$ cat src/rtl/level_control_rr.sv
// Per-level search controller: gated start, pattern register load, search-unit
// launch, and round-robin arbitration of unit writes onto one result queue.
module level_control_rr #(
    parameter int unsigned LEVEL_ID = 0,
    parameter int unsigned LEVEL_W  = 3,
    parameter int unsigned NUM_SU   = 16,
    parameter int unsigned SEL_W    = 4,
    parameter int unsigned DATA_W   = 64,
    parameter int unsigned REG_CNT  = 4,
    parameter int unsigned CNT_W    = 16
) (
    input  logic               clk,
    input  logic               rst,
    input  logic               stop,
    input  logic               startLC,
    input  logic [LEVEL_W-1:0] levels,
    input  logic [DATA_W-1:0]  dataToLC,
    output logic [REG_CNT-1:0] regEn,
    output logic [DATA_W-1:0]  dataToReg,
    output logic               startSU,
    output logic               stopSU,
    input  logic [NUM_SU-1:0]  writeReq,
    input  logic               Qfull,
    output logic               enableQ,
    output logic [SEL_W:0]     writeQen,
    output logic               incrPC,
    output logic [NUM_SU-1:0]  writeSucceeded,
    output logic               busy,
    output logic [CNT_W-1:0]   writeCount
);

    localparam int unsigned IDX_W = (REG_CNT > 1) ? $clog2(REG_CNT) : 1;

    typedef enum logic [2:0] {
        IDLE,
        LOAD,
        LAUNCH,
        RUN,
        HALT
    } state_t;

    state_t             state;
    state_t             state_next;
    logic [IDX_W-1:0]   load_idx;
    logic [SEL_W-1:0]   ptr;
    logic               cand_found;
    logic [SEL_W-1:0]   cand_idx;
    logic               grant_valid;
    logic [SEL_W-1:0]   grant_idx;

    // Rotating priority scan: first requester at or after ptr, wrapping.
    always_comb begin
        cand_found = 1'b0;
        cand_idx   = '0;
        for (int unsigned off = 0; off < NUM_SU; off++) begin
            int unsigned pos;
            pos = 32'(ptr) + off;
            if (pos >= NUM_SU) begin
                pos = pos - NUM_SU;
            end
            if (!cand_found && writeReq[SEL_W'(pos)]) begin
                cand_found = 1'b1;
                cand_idx   = SEL_W'(pos);
            end
        end
    end

    always_comb begin
        state_next     = state;
        regEn          = '0;
        dataToReg      = '0;
        startSU        = 1'b0;
        stopSU         = 1'b0;
        enableQ        = 1'b0;
        writeQen       = '0;
        writeSucceeded = '0;
        grant_valid    = 1'b0;
        grant_idx      = '0;
        case (state)
            IDLE: begin
                if (startLC && (levels == LEVEL_W'(LEVEL_ID)) && !stop) begin
                    state_next = LOAD;
                end
            end
            LOAD: begin
                regEn     = REG_CNT'(1) << load_idx;
                dataToReg = dataToLC;
                if (stop) begin
                    state_next = HALT;
                end else if (load_idx == IDX_W'(REG_CNT - 1)) begin
                    state_next = LAUNCH;
                end
            end
            LAUNCH: begin
                startSU    = 1'b1;
                state_next = stop ? HALT : RUN;
            end
            RUN: begin
                if (stop) begin
                    state_next = HALT;
                end else if (cand_found && !Qfull) begin
                    grant_valid    = 1'b1;
                    grant_idx      = cand_idx;
                    enableQ        = 1'b1;
                    writeQen       = {1'b1, cand_idx};
                    writeSucceeded = NUM_SU'(1) << cand_idx;
                end
            end
            HALT: begin
                stopSU     = 1'b1;
                state_next = IDLE;
            end
            default: state_next = IDLE;
        endcase
    end

    assign incrPC = enableQ;
    assign busy   = (state != IDLE);

    always_ff @(posedge clk) begin
        if (rst) begin
            state      <= IDLE;
            load_idx   <= '0;
            ptr        <= '0;
            writeCount <= '0;
        end else begin
            state <= state_next;
            if (state == IDLE && state_next == LOAD) begin
                load_idx   <= '0;
                writeCount <= '0;
            end else if (state == LOAD && state_next == LOAD) begin
                load_idx <= load_idx + IDX_W'(1);
            end
            if (grant_valid) begin
                ptr <= (grant_idx == SEL_W'(NUM_SU - 1)) ? '0 : grant_idx + SEL_W'(1);
                if (writeCount != '1) begin
                    writeCount <= writeCount + CNT_W'(1);
                end
            end
        end
    end

endmodule

$ cat config.mk
export PLATFORM = asap7
export DESIGN_NAME = level_control_rr
export DESIGN_NICKNAME = d
export VERILOG_FILES = /design/src/rtl/level_control_rr.sv
export SDC_FILE = /design/constraint.sdc
export NUM_CORES = 1
export LEC_CHECK = 0
export ABC_AREA = 1
export ABC_CLOCK_PERIOD_IN_PS = 1610
export BUFFER_PORTS_ARGS = -buffer_cell BUFx2_ASAP7_75t_R
export CELL_PAD_IN_SITES_DETAIL_PLACEMENT = 2
export CELL_PAD_IN_SITES_GLOBAL_PLACEMENT = 2
export CORE_ASPECT_RATIO = 1.75
export CORE_MARGIN = 0.5
export CORE_UTILIZATION = 31
export CORNER = TC
export CTS_CLUSTER_DIAMETER = 5
export CTS_CLUSTER_SIZE = 8
export DETAILED_ROUTE_END_ITERATION = 16
export PLACE_DENSITY = 0.86
export SLEW_MARGIN = 5
export SYNTH_ARGS = -nofsm -noshare
export SYNTH_HDL_FRONTEND = slang
export SYNTH_SLANG_ARGS = --single-unit
$ cat constraint.sdc
# times in ps, capacitances in fF
create_clock -name clk -period 1610 [get_ports clk]
set_input_delay 322 -clock clk [delete_from_list [all_inputs] [get_ports clk]]
set_output_delay 322 -clock clk [all_outputs]
set_load 0.5 [all_outputs]
==> out/results.ini, run 1 <==
[synth]
synth_cells = 657
synth_ff_type = DFFHQNx1
synth_fp_nets = 745
netlist_area_um2 = 66.51
ys_ff_latch = 25
synth_xor_area_frac = 0.01929
async_reset_ff_frac = 0
synth-simple-area-share = 0.5189
synth_area_per_cell_um2 = 0.1012
ys_seq_area_frac = 0.1096
synth_comb_area_leader = simple AND/OR/NAND/NOR gates
synth_compound_area_frac = 0.2547
yosys_warnings = 1
synth.distinct_cells = 37
synthAdderAreaFrac = 0

[detailed_routing]
drc = 0
num_vias = 6059
drt-m2-wl_um = 620
wl_m4_um = 118
ant_nets = 0
wire_per_inst_um = 2.025
viasPerCell = 6.208
wl_m3_um = 1157
drtIter0Drc = 99
drt-total-wl_um = 1976
drtPass1Iterations = 3

[clock_tree]
clk_pin_slew_ps = 30
cts_hold_buf = 0
clkLatencyLatePin_ps = 57
numCtsBuffers = 3
cts.repair.resized = 0
cts_setup_buffers = 0
cts_max_path_buffers = 2
cts.sink_count = 25
htree_levels = 1
root_buffer = BUFx4
cts_tree = built

[floorplan]
fp.dieW_um = 12.07
core_um2 = 211.2
dieArea_um2 = 246.0
dieHeight_um = 20.38
initial_utilization = 0.3150
io_pins = 198
num_rows = 71

[power]
powerDensity_nw_per_um2 = 559.2
power_frac_comb = 0.353
swShare = 0.3191
cellLeakagePower_nw = 84.19
clock_power_share = 0.254
p_switching_mw = 0.01487
power_frac_seq = 0.393
ir_worst_vdd_v = 0.0002741
intPower_mw = 0.03164

[worst_setup_path]
cpMaxStageDelayCell = OAI21x1
cp_cell_sequence = BUFx2 > INVx1 > NOR2x1 > OAI21x1 > AOI21x1 > OAI21x1 > NAND2x1 > NOR3x1 > NAND3x2 > NOR3x2 > NAND3x2 > NOR3x2 > NAND3x2 > NOR3x2 > INVx1 > OAI21x1 > INVx4 > AND2x4 > AND4x1 > BUFx2
worst_setup_path_start_kind = primary input
critPathMaxStageDelay_ps = 63
arrival_ps = 849
critPathTopFamily = simple AND/OR/NAND/NOR gates
worst_setup_path_end_kind = primary output
crit_buf_inv = 5
critPathKind = primary input to primary output
cp_max_fo = 20
crit_required_ps = 1288

[layout]
antenna_cells = 0
seq_area_um2 = 7.290
layout_commonest_cell = BUFx2
multiInputGateArea_um2 = 52.74
fin_nets = 923
layout_common_cells = BUFx2, AND2x2, NOR2x1
syn2layout_area_growth_pct = 25.27
drive_gt1_frac = 0.4616
nFillCells = 1528

[grt]
grt_pass1_wl_um = 3132
grt_pass1_vias = 6453
grt_usage = 0.09836
overflow = 0
grt_max_degree = 72

[worst_hold_path]
hp-class = flop to flop

[sta]
fin_setup_tns_ps = 0
finalHoldViolations = 0
setup_viol_count_final = 0
finalCritPeriodShare = 0.7275
worst_pin_slew_ps = 182.1
maxSlewViolCount = 0
slew_headroom = 0.4309
finClkSkew_ps = 5.029
post-route-min-period_ps = 1171
max_freq_mhz = 853.7
rsz0062_at_grt = no
holdWs_ps = 73.29

[placement]
port_buffers = 197
gp_congestion = 0.5866
dp_hpwl_um = 1744

[flow_run]
cap_violations = 0

[outcome]
outcome = finished, final reports clean

[power groups by stage]
stage	sequential [mW]	clock (mW)	combinational, mW
floorplan	0.0191	0	0.0107
global placement	0.0191	0	0.0163
detailed placement	0.0191	0	0.0165
CTS	0.0183	0.0120	0.0166
global route	0.0183	0.0125	0.0173
finish	0.0183	0.0118	0.0165
[metrics by stage]
step	setup WS [ps]	cell area [um2]	std cells	power, mW	util
after global routing	405.2	83.32	976	0.04808	0.3946
after global placement	442.8	82.81	972	0.03544	0.3922
final	438.7	83.32	976	0.04659	0.3946
after CTS	436.4	83.32	976	0.04685	0.3946
after detailed placement	437.3	82.81	972	0.03562	0.3922
after floorplan	548.3	66.51	657	0.02982	-
[worst register-to-register path, delay by kind of cell (launching register included)]
kind	cells	stage delay, ps
AOI/OAI and AO/OA	5	269
buffers and inverters	5	145
DFF	1	88
and+or+nand+nor	11	335
[sequential cells by signal, indices dropped and copies added, names as in the netlist]
name	count
writeCount	16
ptr	4
state	3
load_idx	2
[layer usage]
layer / part of all wire / vias up / GRT usage
M3: 0.59 / 270 / 0.2484
M4: 0.060 / 114 / 0.02888
M7: 0 / - / 0
M5: 0.040 / 0 / 0.02299
M2: 0.31 / 3209 / 0.1666
M1: - / 2466 / -
M6: 0 / 0 / 0
[cell families (layout without fill, tap and decap cells)]
family,after synthesis,count (layout)
compound gates,153,153
flops,25,25
simple gates,359,359
buf+inv,112,289
xor+xnor,8,8
[layout make-up]
| class | instances | share of cell area |
|---|---|---|
| clock buffers | 4 | 0.006124 |
| inverters | 85 | 0.04829 |
| well taps | 142 | 0.04969 |
| flip-flops and latches | 25 | 0.08749 |
| repair buffers | 200 | 0.1755 |
| multi-input cells | 520 | 0.6329 |
[final timing paths]
path	from	to	slack, ps	cells after the start
setup / recovery	writeReq[9]	writeSucceeded[9]	439	20
hold / removal	writeCount[0]	writeCount[0]	73	1
setup reg to reg	ptr[1]	writeCount[4]	765	21
hold reg to reg	writeCount[0]	writeCount[0]	73	1
[Yosys cell counts (2+ instances only)]
cell      count  area share
AND2x2      115        0.15
AND2x4        3      0.0066
AND3x1       30       0.039
AND4x1        8       0.012
AO21x1       26       0.034
AO21x2        2      0.0031
AOI21x1      42       0.074
BUFx2        14       0.015
BUFx3         7      0.0092
BUFx6f        5       0.011
DFFHQNx1     25        0.11
INVx1        73       0.048
INVx2         7      0.0061
INVx4         4      0.0053
NAND2x1      55       0.072
NAND3x1       9       0.022
NAND3x2       3       0.013
NOR2x1      100        0.13
NOR2x2        7       0.015
NOR3x1        4      0.0096
NOR3x2        3       0.013
OA211x2       6       0.011
OA21x2       20       0.031
OAI21x1      54       0.095
OR3x1        10       0.013
OR4x1         8       0.012
XNOR2x2       3      0.0072
XOR2x2        5       0.012
Power figures use the tool's default switching activity.
==> run 2, diff against run 1 <==
ABC_CLOCK_PERIOD_IN_PS = 1140   (was 1610)
CORE_UTILIZATION = 29   (was 31)
PLACE_DENSITY = 0.81   (was 0.86)
clock period = 1140 ps   (was 1610 ps; I/O delays follow)
==> run 2 against run 1 <==
Net effect:
- final cell count grew 0.72%
- die area increased by 6.4%
- sequential share of layout area barely moved
- core utilization shrank 2.8 points
- design area grew 0.16%
- via count is 0.78% lower
- power grew 34%
- hold slack worse by 0.65 ps
- sequential cell count unchanged
- largest power group unchanged
==> out/results.ini, run 2 (synthesis gave the netlist of run 1 again) <==
[worst_setup_path]
reg2reg_setup_slack_ps = 329  ; -436 ps
r2r_start = ptr[1]
worst_setup_path_end_kind = primary output
timing.rr.end = writeCount[4]
critPathKind = flop to primary output
cp_cell_sequence = BUFx3 > XNOR2x2 > OR3x1 > NAND2x1 > NOR2x1 > OAI21x1 > NAND2x1 > NAND3x2 > NOR3x2 > NAND3x2 > NOR3x2 > NAND3x2 > NOR2x2 > AND2x2 > NOR2x1 > NOR2x1 > OAI21x1 > INVx2 > NAND2x1 > NOR2x1 > BUFx2
r2r_cells = 21  ; unchanged
crit_required_ps = 912  ; -376 ps
cp_max_fo = 16  ; -20%
cpMaxStageDelayCell = DFFHQNx1
critPathTopFamily = simple AND/OR/NAND/NOR gates
crit_buf_inv = 3  ; -2
cpMostUsedCell = NOR2x1
critPathMaxStageDelay_ps = 96  ; +33 ps
arrival_ps = 768  ; -81 ps
worst_setup_path_start_kind = flop

[layout]
drive_gt1_frac = 0.4623  ; +0.0006448
nFillCells = 1599  ; +4.6%
layout_commonest_cell = BUFx2
reg_top3 = writeCount x16, ptr x4, state x3
fin_nets = 924  ; +0.11%
syn2layout_area_growth_pct = 25.47
largest_reg_flops = 16  ; unchanged
antenna_cells = 0  ; unchanged
layout_common_cells = BUFx2, AND2x2, NOR2x1
regMostFlops = writeCount

[clock_tree]
numCtsBuffers = 3  ; unchanged
cts_max_path_buffers = 2  ; unchanged
root_buffer = BUFx4
cts.repair.resized = 0  ; unchanged
cts_tree = built
htree_levels = 1  ; unchanged
cts_setup_buffers = 0  ; unchanged
clkLatencyLatePin_ps = 54  ; -3 ps
cts.sink_count = 25  ; unchanged
clk_pin_slew_ps = 26  ; -4 ps
cts_hold_buf = 0  ; unchanged

[detailed_routing]
viasPerCell = 6.116  ; -1.5%
drt-total-wl_um = 2021  ; +2.3%
drtIter0Drc = 69  ; -30%
wl_m4_um = 124  ; +5.1%
num_vias = 6012  ; -0.78%
drtPass1Iterations = 3  ; unchanged
wire_per_inst_um = 2.056  ; +1.5%
drt-m2-wl_um = 605  ; -2.4%
ant_nets = 0  ; unchanged
drc = 0  ; unchanged
wl_m3_um = 1200  ; +3.7%

[grt]
grt_max_degree = 72  ; unchanged
grt_usage = 0.09623  ; -0.002131
grt_pass1_vias = 6537  ; +1.3%
overflow = 0  ; unchanged
grt_pass1_wl_um = 3180  ; +1.5%

[sta]
setup_ws_ps = 143.5  ; -295.1 ps
worst_pin_slew_ps = 175.1  ; -6.972 ps
finClkSkew_ps = 3.213  ; -1.815 ps
fin_setup_tns_ps = 0  ; unchanged
max_freq_mhz = 1004
finalHoldViolations = 0  ; unchanged
setup_viol_count_final = 0  ; unchanged
slew_headroom = 0.4527  ; +0.02179
finalCritPeriodShare = 0.8741
maxSlewViolCount = 0  ; unchanged
rsz0062_at_grt = no
post-route-min-period_ps = 996.5

[power]
ir_worst_vdd_v = 0.0003476  ; +27%
cellLeakagePower_nw = 84.16  ; about the same
powerDensity_nw_per_um2 = 749.1  ; +34%
total_power_mw = 0.06252  ; +34%

[worst_hold_path]
hp-class = flop to flop
min_to = writeCount[0]
holdPathStages = 1  ; unchanged
min_from = writeCount[0]

[placement]
dp_slack_ps = 176.9  ; -260.4 ps
port_buffers = 197  ; unchanged
gp_congestion = 0.5917  ; +0.87%
dp_hpwl_um = 1773  ; +1.6%

[floorplan]
dieArea_um2 = 261.8  ; +6.4%
io_pins = 198  ; unchanged
dieHeight_um = 21.03  ; +3.2%
num_rows = 74  ; +4.2%
initial_utilization = 0.2922  ; -0.02279
fp.dieW_um = 12.45  ; +3.1%
core_um2 = 227.7  ; +7.8%

[flow_run]
cap_violations = 0  ; unchanged

[outcome]
outcome = finished, final reports clean

## run 2: worst max path at each step
stage	start	end	slack, ps	cells after the start
floorplan	writeReq[11]	writeSucceeded[10]	266	19
global placement	writeReq[15]	writeSucceeded[15]	181	21
detailed placement	writeReq[9]	writeSucceeded[11]	177	22
CTS	ptr[1]	writeSucceeded[11]	143	21
global route	ptr[1]	writeSucceeded[11]	111	21
finish	ptr[1]	writeSucceeded[11]	144	21
## run 2: routing by layer
layer | global-route usage | share of wire
M4 | 0.02972 | 0.061
M3 | 0.2460 | 0.59
M7 | 0 | 0
M5 | 0.02461 | 0.045
M6 | 0 | 0
M2 | 0.1553 | 0.30
## run 2: cell type report
type / count / area, um2 / share of cell area
inverters: 85 / 4.024 / 0.04822
well taps: 148 / 4.316 / 0.05171
clock buffers: 4 / 0.3791 / 0.004542
multi-input cells: 520 / 52.74 / 0.6319
flip-flops and latches: 25 / 7.290 / 0.08735
repair buffers: 201 / 14.71 / 0.1763
## run 2: power breakdown
part | switching (mW) | internal [mW] | total (mW)
registers | 0.0000418 | 0.0258 | 0.0259
logic | 0.0128 | 0.0104 | 0.0233
clock network | 0.00769 | 0.00567 | 0.0134
## run 2: stage by stage
stage	utilization	instances	area, um2	hold WS, ps
after global routing	0.3666	983	83.46	74.39
after detailed placement	0.3649	979	83.08	72.70
after floorplan	-	657	66.51	69.94
after global placement	0.3649	979	83.08	73.16
final	0.3666	983	83.46	72.64
after CTS	0.3666	983	83.46	73.26
==> run 3, diff against run 2 <==
ABC_CLOCK_PERIOD_IN_PS = 1221   (was 1140)
BUFFER_PORTS_ARGS = -buffer_cell BUFx4_ASAP7_75t_R   (was -buffer_cell BUFx2_ASAP7_75t_R)
CORE_UTILIZATION = 31   (was 29)
PLACE_DENSITY = 0.86   (was 0.81)
clock period = 1221 ps   (was 1140 ps; I/O delays follow)
==> run 3 against run 2 <==
Net effect:
- count of clock-buffer cells in the layout did not move
- setup slack better by 31 ps
- sequential power is 7% lower
- design area is 6.6% higher
- power fell by 1.4%
- final cell count fell by 0.71%
- critical path type unchanged
==> out/results.ini, run 3 (synthesis gave the netlist of run 1 again) <==
[worst_setup_path]
critPathKind = flop to primary output
arrival_ps = 802  ; +34 ps
worst_setup_path_start_kind = flop
cp-startpoint = ptr[0]
crit_end = writeSucceeded[0]
r2r_cells = 19  ; -9.5%
cp_max_fo = 32  ; +16
timing.rr.end = writeCount[4]
r2r_start = ptr[0]
crit_required_ps = 977  ; +65 ps
worst_setup_path_end_kind = primary output
reg2reg_setup_slack_ps = 371  ; +42 ps

[layout]
syn2layout_area_growth_pct = 33.71
antenna_cells = 0  ; unchanged
largest_reg_flops = 16  ; unchanged
multiInputGateArea_um2 = 52.74  ; unchanged
reg_top3 = writeCount x16, ptr x4, state x3
regMostFlops = writeCount
layout_commonest_cell = BUFx4
fin_nets = 923  ; -0.11%
drive_gt1_frac = 0.4616  ; -0.0006448
layout_common_cells = BUFx4, AND2x2, NOR2x1
finalInstanceArea_um2 = 88.94  ; +6.6%
seq_area_um2 = 7.290  ; unchanged
nFillCells = 1497  ; -6.4%

[placement]
dp_hpwl_um = 1833  ; +3.4%
port_buffers = 197  ; unchanged
gp_congestion = 0.5790  ; -2.1%
place_area_um2 = 88.56  ; +6.6%
dp_slack_ps = 194.4  ; +17.50 ps

[sta]
maxSlewViolCount = 0  ; unchanged
finalCritPeriodShare = 0.8572
fin_setup_tns_ps = 0  ; unchanged
finClkSkew_ps = 3.462  ; +0.2485 ps
post-route-min-period_ps = 1047
setup_ws_ps = 174.3  ; +30.79 ps
max_freq_mhz = 955.4
rsz0062_at_grt = no
setup_viol_count_final = 0  ; unchanged
slew_headroom = 0.4208  ; -0.03193
worst_pin_slew_ps = 185.3  ; +10.22 ps
finalHoldViolations = 0  ; unchanged

[clock_tree]
clkLatencyLatePin_ps = 55  ; about the same
cts_max_path_buffers = 2  ; unchanged
cts.repair.resized = 0  ; unchanged
numCtsBuffers = 3  ; unchanged
clk_pin_slew_ps = 26  ; about the same
cts.sink_count = 25  ; unchanged
htree_levels = 1  ; unchanged
cts_hold_buf = 0  ; unchanged
cts_tree = built
root_buffer = BUFx4
cts_setup_buffers = 0  ; unchanged

[detailed_routing]
ant_nets = 0  ; unchanged
drt-total-wl_um = 2073  ; +2.6%
wire_per_inst_um = 2.124  ; +3.3%
drc = 0  ; unchanged
drtPass1Iterations = 4  ; +1
drtIter0Drc = 70  ; +1.4%
num_vias = 6038  ; +0.43%
viasPerCell = 6.186  ; +1.2%

[floorplan]
dieArea_um2 = 246.0  ; -6.1%
io_pins = 198  ; unchanged
initial_utilization = 0.3150  ; +0.02279
dieHeight_um = 20.38  ; -3.1%
core_um2 = 211.2  ; -7.2%
fp.dieW_um = 12.07  ; -3.0%
num_rows = 71  ; -4.1%

[outcome]
outcome = finished, final reports clean

[power]
cellLeakagePower_nw = 99.05  ; +18%
powerDensity_nw_per_um2 = 693.4  ; -7.4%
ir_worst_vdd_v = 0.0003628  ; +4.4%

[grt]
grt_max_degree = 72  ; unchanged
grt_pass1_wl_um = 3227  ; +1.5%
grt_usage = 0.1029  ; +0.006628
overflow = 0  ; unchanged
grt_pass1_vias = 6493  ; -0.67%

[worst_hold_path]
min_from = writeCount[0]
hp-class = flop to flop

[flow_run]
cap_violations = 0  ; unchanged

-- run 3: stage by stage --
| step | cells | total power [mW] | util | hold WS [ps] |
|---|---|---|---|---|
| 2_1_floorplan | 657 | 0.03930 | - | 69.94 |
| 3_3_place_gp | 972 | 0.04996 | 0.4194 | 71.72 |
| 3_5_place_dp | 972 | 0.05022 | 0.4194 | 72.50 |
| 4_1_cts | 976 | 0.06208 | 0.4212 | 72.42 |
| 5_1_grt | 976 | 0.06370 | 0.4212 | 74.28 |
| 6_report | 976 | 0.06167 | 0.4212 | 72.16 |
-- run 3: cell type report --
type                            instances  area share
Inverter                               85     0.04525
Multi-Input combinational cell        520      0.5930
Tap cell                              142     0.04656
Timing Repair Buffer                  200      0.2290
Sequential cell                        25     0.08197
Clock buffer                            4    0.004262
-- run 3: where the power goes --
| part | internal [mW] | total (mW) | switching, mW |
|---|---|---|---|
| logic | 0.0128 | 0.0249 | 0.0120 |
| clock network | 0.00529 | 0.0126 | 0.00734 |
| registers | 0.0241 | 0.0241 | 0.0000395 |
-- run 3: worst min-delay path by stage --
stage / to / cells past startpoint
floorplan: writeCount[0] / 1
global placement: writeCount[0] / 1
detailed placement: writeCount[0] / 1
CTS: writeCount[0] / 1
global route: writeCount[0] / 1
finish: writeCount[0] / 1
-- run 3: worst max-delay path, stage by stage, from the launching register on --
cell	delay, ps
DFFHQNx1	93
BUFx3	66
XOR2x2	81
OR3x1	46
NAND2x1	24
AND2x2	28
OAI21x1	10
NAND2x1	27
NAND3x2	25
NOR3x2	22
NAND3x2	17
NOR3x2	23
NAND3x2	24
NOR3x2	20
INVx1	12
OAI21x1	86
NOR2x2	48
INVx1	37
NOR2x1	19
BUFx4	28
-- run 3: routing by layer --
layer  GRT usage  share of wire  vias up  wire length (um)
M1             -              -     2466                 -
M2        0.1617           0.29     3160               609
M3        0.2673           0.60      289              1241
M4       0.03016          0.059      123               123
M5       0.02792          0.048        0                99
M6             0              0        0                 0
M7             0              0        -                 0
